**src/rtl/unidade_muldiv_pkg.sv**
```systemverilog
// Shared definitions for the RV32M multiply/divide unit, its decoder and the
// register-file write mux.
package pkg_muldiv;

    localparam int unsigned XLEN  = 32;
    localparam int unsigned CNT_W = $clog2(XLEN);

    localparam logic [2:0] F3_MUL    = 3'b000;
    localparam logic [2:0] F3_MULH   = 3'b001;
    localparam logic [2:0] F3_MULHSU = 3'b010;
    localparam logic [2:0] F3_MULHU  = 3'b011;
    localparam logic [2:0] F3_DIV    = 3'b100;
    localparam logic [2:0] F3_DIVU   = 3'b101;
    localparam logic [2:0] F3_REM    = 3'b110;
    localparam logic [2:0] F3_REMU   = 3'b111;

    typedef enum logic [1:0] {
        S_IDLE = 2'd0,
        S_CALC = 2'd1,
        S_FIM  = 2'd2
    } state_t;

endpackage

```
**src/rtl/unidade_muldiv.sv**
```systemverilog
// Iterative radix-2 multiply/divide unit: sign-magnitude operands, one shared
// 33-bit adder and a 64-bit shift register, fixed 34-cycle latency.
module unidade_muldiv
    import pkg_muldiv::*;
(
    input  logic            clk,
    input  logic            rst_n,
    input  logic            start,
    input  logic [2:0]      funct3,
    input  logic [XLEN-1:0] op_a,
    input  logic [XLEN-1:0] op_b,
    output logic            busy,
    output logic            done,
    output logic [XLEN-1:0] result
);

    localparam int unsigned DW = 2 * XLEN;
    localparam int unsigned AW = XLEN + 1;

    function automatic logic [XLEN-1:0] neg_w(input logic [XLEN-1:0] v, input logic neg);
        return neg ? -v : v;
    endfunction

    function automatic logic [DW-1:0] neg_d(input logic [DW-1:0] v, input logic neg);
        return neg ? -v : v;
    endfunction

    state_t            state_q, state_d;
    logic [2:0]        f3_q, f3_d;
    logic              neg_q, neg_d_r;
    logic              sa_q, sa_d;
    logic              zero_q, zero_d;
    logic [XLEN-1:0]   opb_q, opb_d;
    logic [DW-1:0]     acc_q, acc_d;
    logic [CNT_W-1:0]  cnt_q, cnt_d;
    logic              busy_q, busy_d;
    logic              done_q, done_d;
    logic [XLEN-1:0]   result_q, result_d;

    logic              a_signed, b_signed, sa_in, sb_in, is_div, no_borrow;
    logic [XLEN-1:0]   hi, lo, add_a, add_b, quot, rem, sel;
    logic [AW-1:0]     sum;
    logic [DW-1:0]     acc_step, prod;

    // Operand signedness of the incoming request
    always_comb begin
        a_signed = (funct3 == F3_MULH) || (funct3 == F3_MULHSU) ||
                   (funct3 == F3_DIV)  || (funct3 == F3_REM);
        b_signed = (funct3 == F3_MULH) || (funct3 == F3_DIV) || (funct3 == F3_REM);
        sa_in    = a_signed & op_a[XLEN-1];
        sb_in    = b_signed & op_b[XLEN-1];
    end

    // Shared adder: add multiplicand, or trial-subtract divisor from shifted remainder
    always_comb begin
        is_div    = f3_q[2];
        hi        = acc_q[DW-1:XLEN];
        lo        = acc_q[XLEN-1:0];
        add_a     = is_div ? {hi[XLEN-2:0], lo[XLEN-1]} : hi;
        add_b     = is_div ? ~opb_q : opb_q;
        sum       = {1'b0, add_a} + {1'b0, add_b} + AW'(is_div);
        // A set top bit in rem means the shifted value already exceeds any divisor
        no_borrow = sum[XLEN] | hi[XLEN-1];
        if (is_div) begin
            acc_step = no_borrow ? {sum[XLEN-1:0], lo[XLEN-2:0], 1'b1}
                                 : {add_a, lo[XLEN-2:0], 1'b0};
        end else begin
            acc_step = lo[0] ? {sum, lo[XLEN-1:1]} : {1'b0, hi, lo[XLEN-1:1]};
        end
    end

    // Sign fixup and result selection
    always_comb begin
        prod = neg_d(acc_q, neg_q);
        quot = zero_q ? '1 : neg_w(lo, neg_q);
        rem  = neg_w(hi, sa_q);
        case (f3_q)
            F3_MUL:                       sel = prod[XLEN-1:0];
            F3_MULH, F3_MULHSU, F3_MULHU: sel = prod[DW-1:XLEN];
            F3_DIV, F3_DIVU:              sel = quot;
            default:                      sel = rem;
        endcase
    end

    // Next-state and datapath control
    always_comb begin
        state_d  = state_q;
        f3_d     = f3_q;
        neg_d_r  = neg_q;
        sa_d     = sa_q;
        zero_d   = zero_q;
        opb_d    = opb_q;
        acc_d    = acc_q;
        cnt_d    = cnt_q;
        busy_d   = 1'b0;
        done_d   = 1'b0;
        result_d = result_q;
        case (state_q)
            S_IDLE: begin
                if (start) begin
                    f3_d    = funct3;
                    neg_d_r = sa_in ^ sb_in;
                    sa_d    = sa_in;
                    zero_d  = (op_b == '0);
                    opb_d   = neg_w(op_b, sb_in);
                    acc_d   = {{XLEN{1'b0}}, neg_w(op_a, sa_in)};
                    cnt_d   = CNT_W'(XLEN - 1);
                    busy_d  = 1'b1;
                    state_d = S_CALC;
                end
            end
            S_CALC: begin
                acc_d  = acc_step;
                cnt_d  = cnt_q - CNT_W'(1);
                busy_d = 1'b1;
                if (cnt_q == '0) state_d = S_FIM;
            end
            S_FIM: begin
                result_d = sel;
                done_d   = 1'b1;
                busy_d   = 1'b1;
                state_d  = S_IDLE;
            end
            default: state_d = S_IDLE;
        endcase
    end

    always_ff @(posedge clk or negedge rst_n) begin
        if (!rst_n) begin
            state_q  <= S_IDLE;
            f3_q     <= '0;
            neg_q    <= 1'b0;
            sa_q     <= 1'b0;
            zero_q   <= 1'b0;
            opb_q    <= '0;
            acc_q    <= '0;
            cnt_q    <= '0;
            busy_q   <= 1'b0;
            done_q   <= 1'b0;
            result_q <= '0;
        end else begin
            state_q  <= state_d;
            f3_q     <= f3_d;
            neg_q    <= neg_d_r;
            sa_q     <= sa_d;
            zero_q   <= zero_d;
            opb_q    <= opb_d;
            acc_q    <= acc_d;
            cnt_q    <= cnt_d;
            busy_q   <= busy_d;
            done_q   <= done_d;
            result_q <= result_d;
        end
    end

    assign busy   = busy_q;
    assign done   = done_q;
    assign result = result_q;

endmodule
```
**config.mk**
```make
export PLATFORM = ihp-sg13g2
export DESIGN_NAME = unidade_muldiv
export DESIGN_NICKNAME = d
export VERILOG_FILES = /design/src/rtl/unidade_muldiv_pkg.sv /design/src/rtl/unidade_muldiv.sv
export SDC_FILE = /design/constraint.sdc
export NUM_CORES = 1
export LEC_CHECK = 0
export BUFFER_PORTS_ARGS = -buffer_cell sg13g2_buf_2
export CAP_MARGIN = 20
export CORE_MARGIN = 22
export CORE_UTILIZATION = 54
export DETAILED_ROUTE_END_ITERATION = 8
export PLACE_DENSITY_LB_ADDON = 0.05
export SLEW_MARGIN = 0
export SYNTH_ARGS = -nofsm -noshare
export SYNTH_HDL_FRONTEND = slang
export SYNTH_SLANG_ARGS = --single-unit
```
**constraint.sdc**
```tcl
create_clock -name clk -period 2.9 [get_ports clk]
set_input_delay 0.29 -clock clk [delete_from_list [all_inputs] [get_ports clk]]
set_output_delay 0.29 -clock clk [all_outputs]
set_load 0.1 [all_outputs]
```
==> run summary, run 1 <==
Detail-routed via count per cell -> 6.50
Unrepaired setup endpoints after global routing -> no
# H-tree levels -> 5
Grt Metal2 use -> 27.3%
Number of different library cells in the post-synthesis netlist -> 34
Total wire length -> 61.5 mm
GRT Overall Usage -> 11.4%
Count of state elements after synthesis -> 143
Longest Clk Path Bufs -> 3
Antenna violations before repair -> 0
Post-route clock period utilization -> 91.7%
FP Rows -> 58
Largest net degree at the start of global routing -> 17
Final-stage net count -> 2323
Power Dens Cells -> 589 nW/um^2
Synth Cell Area -> 26500 um^2
Horizontal extent of the die -> 265 um
Final non-filler cell total -> 2266
Post-Synthesis Net Count -> 2225
Final critical delay including setup and external delays -> 2660 ps
Initial Util -> 54.7%
Synth warnings -> 1
Full die area -> 70400 um^2
Post-layout power -> 16600 uW
Quantity of I/O buffers inserted on ports -> 103
Clock tree from TritonCTS -> done
Std-Cell Core Area -> 48400 um^2
Peak Freq -> 376 MHz
Critical Setup Path Class -> reg -> reg
Detail-routed net length per standard cell -> 27.2 um
Share of total power in sequential cells -> 27.9%
Count leader, synth -> o21ai_1
Post-synthesis instance total -> 2155
Library cell used as clock root buffer -> buf_8
GRT Residual Overflow -> 0
Routability congestion estimate from global placement -> 0.517
Hold Violations, Final -> 0
Sequential-to-total area share from yosys stat -> 26.5%
Clk slew on worst S/H paths -> 30 ps
Most instantiated flip-flop cell in the synthesis netlist -> dfrbpq_1
Synthesis-to-layout area growth -> 6.60%
Vertical extent of the die -> 265 um
Clock latency at the later pin of the worst-skew pair -> 370 ps
Placed cell count -> 2198
TNS Setup -> 0 ps
PostCTS Resize Cnt -> 0
Delay of the slowest cell on the worst path -> 370 ps
Endpoint class of the critical path -> flop
Remaining antenna violation count after routing -> 0
Largest clock skew in the final design -> 6.20 ps
Max-slew violations -> 0
Vias in the first global route -> 14.2k
Cell mode on critical path -> o21ai_1
Net switching share of the total power -> 44.0%
Most utilized layer in the global route result -> Metal2
Wire length of the first global-routing pass -> 94.7 mm
Critical-path top delay cell -> a221oi_1
Cts hold-fix bufs -> 0
Metal4 wire length -> 2.69 mm
Number of max-fanout violations in the final report -> 1
Post-CTS Setup Repair Bufs -> 0
Initial DRC count -> 885
Setup violations, final -> 0
HPWL after detailed placement -> 49.1 mm
CP Data Required Time -> 3140 ps
Dominant cell type by area after synthesis -> dfrbpq_1
Nature of the critical path startpoint -> flop
Switching component of the power -> 7300 uW
Antenna diode count -> 0
Outcome -> complete, but fails checks
Metal2 layer wirelength in the final routing -> 30.9 mm
Worst slew margin -> 77.3%
Metal4 Use GR -> 0.137%
Number of buffers created by CTS -> 49
IO Count -> 104
Post-route DRC violation count -> 0
Top fanout value on the critical path -> 8
Number of max-cap violations -> 0
Combinational Power Share -> 57.4%
Arrival time at the worst endpoint -> 2900 ps
Proportion of power drawn by the clock network -> 14.7%
Worst ir drop on vdd -> 11800 uV
Count of TritonRoute iterations in the first routing pass -> 5
Length of routed Metal3 wiring -> 27.9 mm
Number of well taps -> 0
Top area cells in the synthesized netlist -> dfrbpq_1 (26%), o21ai_1 (11%), xnor2_1 (8.4%)
Overall via count from detail_route -> 14.7k
Violated checks -> fanout limit
Internal cell power -> 9300 uW
GR Metal3 Demand/Resource -> 18.8%
Critical path cell sequence -> buf_2 -> buf_1 -> nand2b_1 -> o21ai_1 -> a21o_1 -> nand2_1 -> o21ai_1 -> o21ai_1 -> a221oi_1 -> or2_1 -> buf_1 -> o21ai_1 -> a21o_1 -> o21ai_1
Hold Path Class -> in -> reg
Pin slew with the least headroom to its limit -> 569 ps
CTS sink count -> 143
Synth cell count leaders -> o21ai_1 (328), nand2_1 (242), buf_1 (209), xnor2_1 (154), a21oi_1 (152)
Average cell area after synthesis -> 12.3 um^2
Share of the synthesized area in the top cell type -> 26.5%
Share of final-layout standard cells stronger than drive strength 1 -> 8.08%
Static leakage -> 1.40 uW
[worst paths after layout]
kind	from	to	slack [ps]	cells past startpoint
max	f3_q[2]	acc_q[40]	240	14
min	funct3[1]	f3_q[1]	120	2
max reg2reg	f3_q[2]	acc_q[40]	240	14
min reg2reg	result[28]	result[28]	280	2
max in group asynchronous	rst_n	acc_q[9]	1880	4
min in group asynchronous	rst_n	opb_q[27]	220	1
[layout make-up]
type                    instances  area (um^2)
fillers                      2776        20200
multi-input cells            1632        16400
flip-flops and latches        143         7010
repair buffers                348         2760
clock buffers                  49         1500
inverters                      79          432
clock inverters                15         81.6
[placed cells by master, fill, tap and decap left out, types with 37 or more instances in the layout]
cell / netlist / layout
o21ai_1: 328 / 328
a221oi_1: 43 / 43
inv_1: 78 / 93
dfrbpq_1: 143 / 143
buf_1: 209 / 231
nor2b_1: 42 / 42
a21oi_1: 152 / 152
and2_1: 57 / 57
nand3_1: 56 / 56
a21o_1: 37 / 37
xor2_1: 59 / 59
a22oi_1: 60 / 60
buf_2: 54 / 114
nor2_1: 142 / 142
nand2_1: 242 / 242
nor3_1: 49 / 49
xnor2_1: 154 / 154
nand2b_1: 61 / 61
[critical path: cells and delay by family (launching register included)]
| family | cells | cell delay [ps] |
|---|---|---|
| AOI/OAI and AO/OA | 8 | 1300 |
| buffers and inverters | 3 | 540 |
| DFF | 1 | 280 |
| and+or+nand+nor | 3 | 420 |
[stage by stage]
| step | util [%] | setup WS, ps | cell area [um^2] | hold WS (ps) |
|---|---|---|---|---|
| finish | 58.3 | 241 | 28200 | 124 |
| global placement | 54.9 | 363 | 26600 | 274 |
| global route | 58.3 | 54.8 | 28200 | 89.4 |
| CTS | 58.2 | 262 | 28200 | 93.6 |
| detailed placement | 54.9 | 261 | 26600 | 278 |
| floorplan | - | 779 | 26500 | 262 |
[cells by family after synthesis]
logic type / Yosys count / synth area share [%]
xor+xnor: 213 / 11.7
flops: 143 / 26.5
mux: 34 / 2.33
buf+inv: 380 / 11.5
compound gates: 620 / 23.1
simple gates: 765 / 25.0
[registers in the layout, summed over array words and instances (netlist names)]
signal   flops
busy         1
cnt_q        5
neg_q        1
acc_q       64
zero_q       1
opb_q       32
done         1
state_q      2
sa_q         1
result      32
f3_q         3
[routing by layer]
layer   part of all wire (%)  up-vias
Metal1                     -     7524
Metal2                    50     6751
Metal3                    45      454
Metal4                   4.4        5
Metal5                 0.016        -
[power by group through the flow]
| stage | Sequential [uW] | Combinational, uW | Clock, uW |
|---|---|---|---|
| 3_3_place_gp | 4630 | 9210 | 0 |
| 3_5_place_dp | 4640 | 9330 | 0 |
| 6_report | 4630 | 9520 | 2450 |
| 5_1_grt | 4740 | 10500 | 2550 |
| 2_1_floorplan | 3990 | 7990 | 0 |
| 4_1_cts | 4630 | 9380 | 2460 |
(Power assumes the default switching activity.)
==> inputs of run 2 (changes only) <==
PLACE_DENSITY = 0.7   (was default)
PLACE_DENSITY_LB_ADDON = default   (was 0.05)
SETUP_SLACK_MARGIN = 0.5   (was default)
==> run summary, run 2 (same netlist as run 1, synthesis figures left out) <==
Outcome -> complete, but fails checks (unchanged)
Violated checks -> fanout limit (unchanged)
Detail-routed via count per cell -> 6.57 (was 6.50)
Setup violations, final -> 0 (unchanged)
Top library cells by usage in the layout, fill and taps aside -> o21ai_1 (328), nand2_1 (242), buf_1 (235), xnor2_1 (154), a21oi_1 (150) (was o21ai_1 (328), nand2_1 (242), buf_1 (231), xnor2_1 (154), a21oi_1 (152))
Placed cell count -> 2193 (was 2198)
GRT Overall Usage -> 11.3% (was 11.4%)
# H-tree levels -> 5 (unchanged)
Overall via count from detail_route -> 15.1k (was 14.7k)
Register with the most flip-flops -> acc_q (unchanged)
Capture point of the worst reg-to-reg path -> acc_q[39] (was acc_q[40])
Share of final-layout standard cells stronger than drive strength 1 -> 9.85% (was 8.08%)
Antenna diode count -> 0 (unchanged)
Number of well taps -> 0 (unchanged)
Full die area -> 70400 um^2 (unchanged)
CP Data Required Time -> 3150 ps (was 3140 ps)
Length of routed Metal3 wiring -> 27.6 mm (was 27.9 mm)
Max-slew violations -> 0 (unchanged)
Horizontal extent of the die -> 265 um (unchanged)
Library cell used as clock root buffer -> buf_8 (unchanged)
Final-stage net count -> 2352 (was 2323)
Static leakage -> 1.38 uW (was 1.40 uW)
Routability congestion estimate from global placement -> 0.518 (was 0.517)
Reg2Reg Setup Slack -> 580 ps (was 240 ps)
Final non-filler cell total -> 2295 (was 2266)
Peak Freq -> 431 MHz (was 376 MHz)
Post-layout power -> 17000 uW (was 16600 uW)
Layout Cell Area excl Fill -> 28600 um^2 (was 28200 um^2)
TNS Setup -> 0 ps (unchanged)
Metal2 layer wirelength in the final routing -> 30.5 mm (was 30.9 mm)
Hold Violations, Final -> 0 (unchanged)
Initial DRC count -> 1229 (was 885)
Top fanout value on the critical path -> 8 (unchanged)
Metal4 wire length -> 3.75 mm (was 2.69 mm)
Power Dens Cells -> 593 nW/um^2 (was 589 nW/um^2)
Vias in the first global route -> 14.4k (was 14.2k)
FP Rows -> 58 (unchanged)
IO Count -> 104 (unchanged)
Uppermost layer routed -> Metal5 (unchanged)
Cts hold-fix bufs -> 0 (unchanged)
Cell depth of the worst flop-to-flop path -> 16 (was 14)
Detail-routed net length per standard cell -> 26.9 um (was 27.2 um)
Remaining antenna violation count after routing -> 0 (unchanged)
Initial Util -> 54.7% (unchanged)
Flip-flop count of the largest register after layout -> 64 (unchanged)
Std-Cell Core Area -> 48400 um^2 (unchanged)
Worst setup path startpoint -> f3_q[2] (unchanged)
Arrival time at the worst endpoint -> 2570 ps (was 2900 ps)
Critical Setup Path Class -> reg -> reg (unchanged)
Number of max-cap violations -> 0 (unchanged)
Total wire length -> 61.8 mm (was 61.5 mm)
Clock tree from TritonCTS -> done (unchanged)
Endpoint class of the critical path -> flop (unchanged)
Worst setup slack after layout -> 577 ps (was 241 ps)
GRT Residual Overflow -> 0 (unchanged)
Worst slew margin -> 78.7% (was 77.3%)
HPWL after detailed placement -> 48.9 mm (was 49.1 mm)
Quantity of I/O buffers inserted on ports -> 103 (unchanged)
Post-route DRC violation count -> 0 (unchanged)
Unrepaired setup endpoints after global routing -> yes (was no)
Pin slew with the least headroom to its limit -> 533 ps (was 569 ps)
Antenna violations before repair -> 0 (unchanged)
Clock latency at the later pin of the worst-skew pair -> 380 ps (was 370 ps)
Number of max-fanout violations in the final report -> 1 (unchanged)
Vertical extent of the die -> 265 um (unchanged)
Placed Instance Area -> 26500 um^2 (was 26600 um^2)
Pre-CTS setup slack -> 290 ps (was 261 ps)
Largest clock skew in the final design -> 13.7 ps (was 6.20 ps)
Worst ir drop on vdd -> 9500 uV (was 11800 uV)
Synthesis-to-layout area growth -> 8.16% (was 6.60%)
Hold Path Class -> in -> reg (unchanged)
Worst Setup EP -> acc_q[39] (was acc_q[40])
Number of buffers created by CTS -> 49 (unchanged)
Nature of the critical path startpoint -> flop (unchanged)
CTS sink count -> 143 (unchanged)
Wire length of the first global-routing pass -> 95.0 mm (was 94.7 mm)
Clk slew on worst S/H paths -> 30 ps (about the same)
Post-route clock period utilization -> 80.1% (was 91.7%)
Longest Clk Path Bufs -> 3 (unchanged)
Final critical delay including setup and external delays -> 2320 ps (was 2660 ps)
Source of the worst register-to-register timing path -> f3_q[2] (unchanged)
Count of TritonRoute iterations in the first routing pass -> 7 (was 5)
Largest net degree at the start of global routing -> 17 (unchanged)
Most common library cell in the layout ignoring fill and taps -> o21ai_1 (unchanged)
==> run 2: cell types whose count changed in the layout (fill, tap and decap cells not counted), moves of 3 or more <==
cell	previous run	this run
buf_2	114	131
buf_4	2	7
nor4_1	11	8
buf_1	231	235
dfrbpq_2	0	4
dfrbpq_1	143	139
nor4_2	8	11
buf_8	34	37
==> run 2: final cells by class <==
class | count | area [um^2]
Multi-Input combinational cell | 1632 | 16500
Clock buffer | 49 | 1500
Inverter | 79 | 434
Fill cell | 2743 | 19800
Clock inverter | 15 | 81.6
Sequential cell | 143 | 7010
Timing Repair Buffer | 377 | 3090
==> run 2: worst min-delay path by stage <==
stage	start	end	cells past startpoint
6_report	funct3[1]	f3_q[1]	2
5_1_grt	funct3[1]	f3_q[1]	2
4_1_cts	funct3[1]	f3_q[1]	2
3_5_place_dp	result[28]	result[28]	2
3_3_place_gp	cnt_q[3]	cnt_q[3]	1
2_1_floorplan	cnt_q[3]	cnt_q[3]	1
==> run 2: repair_timing <==
item,in CTS,in global routing
setup buffers,8,30
resized for setup,5,47
endpoints found under the setup margin,52,51
endpoints found under the hold margin,0,0
pin swaps,6,34
==> run 2: routing by layer <==
layer	up-vias	global-route usage [%]
Metal5	-	0
Metal4	2	0.169
Metal3	596	18.1
Metal2	6907	28.0
Metal1	7581	-
==> run 2: power breakdown <==
group | switching, uW | internal (uW) | total (uW)
sequential | 789 | 3830 | 4620
clock | 786 | 1650 | 2440
combinational | 5870 | 4050 | 9920
==> run 2: per-stage QoR <==
step / util (%) / hold slack (ps)
floorplan: - / 262
detailed placement: 54.8 / 278
global route: 59.1 / 77.3
CTS: 58.3 / 93.8
global placement: 54.8 / 277
finish: 59.1 / 123
==> run 2: critical path, stage by stage, from the launching register on <==
cell	delay, ps
dfrbpq_2	240
buf_8	110
buf_1	120
buf_8	110
nand2_1	70
o21ai_1	120
o21ai_1	110
inv_2	60
nand3b_1	150
o21ai_1	220
a221oi_1	150
buf_1	130
nor2_2	70
nor2_2	50
buf_4	120
a221oi_1	200
a21o_1	170
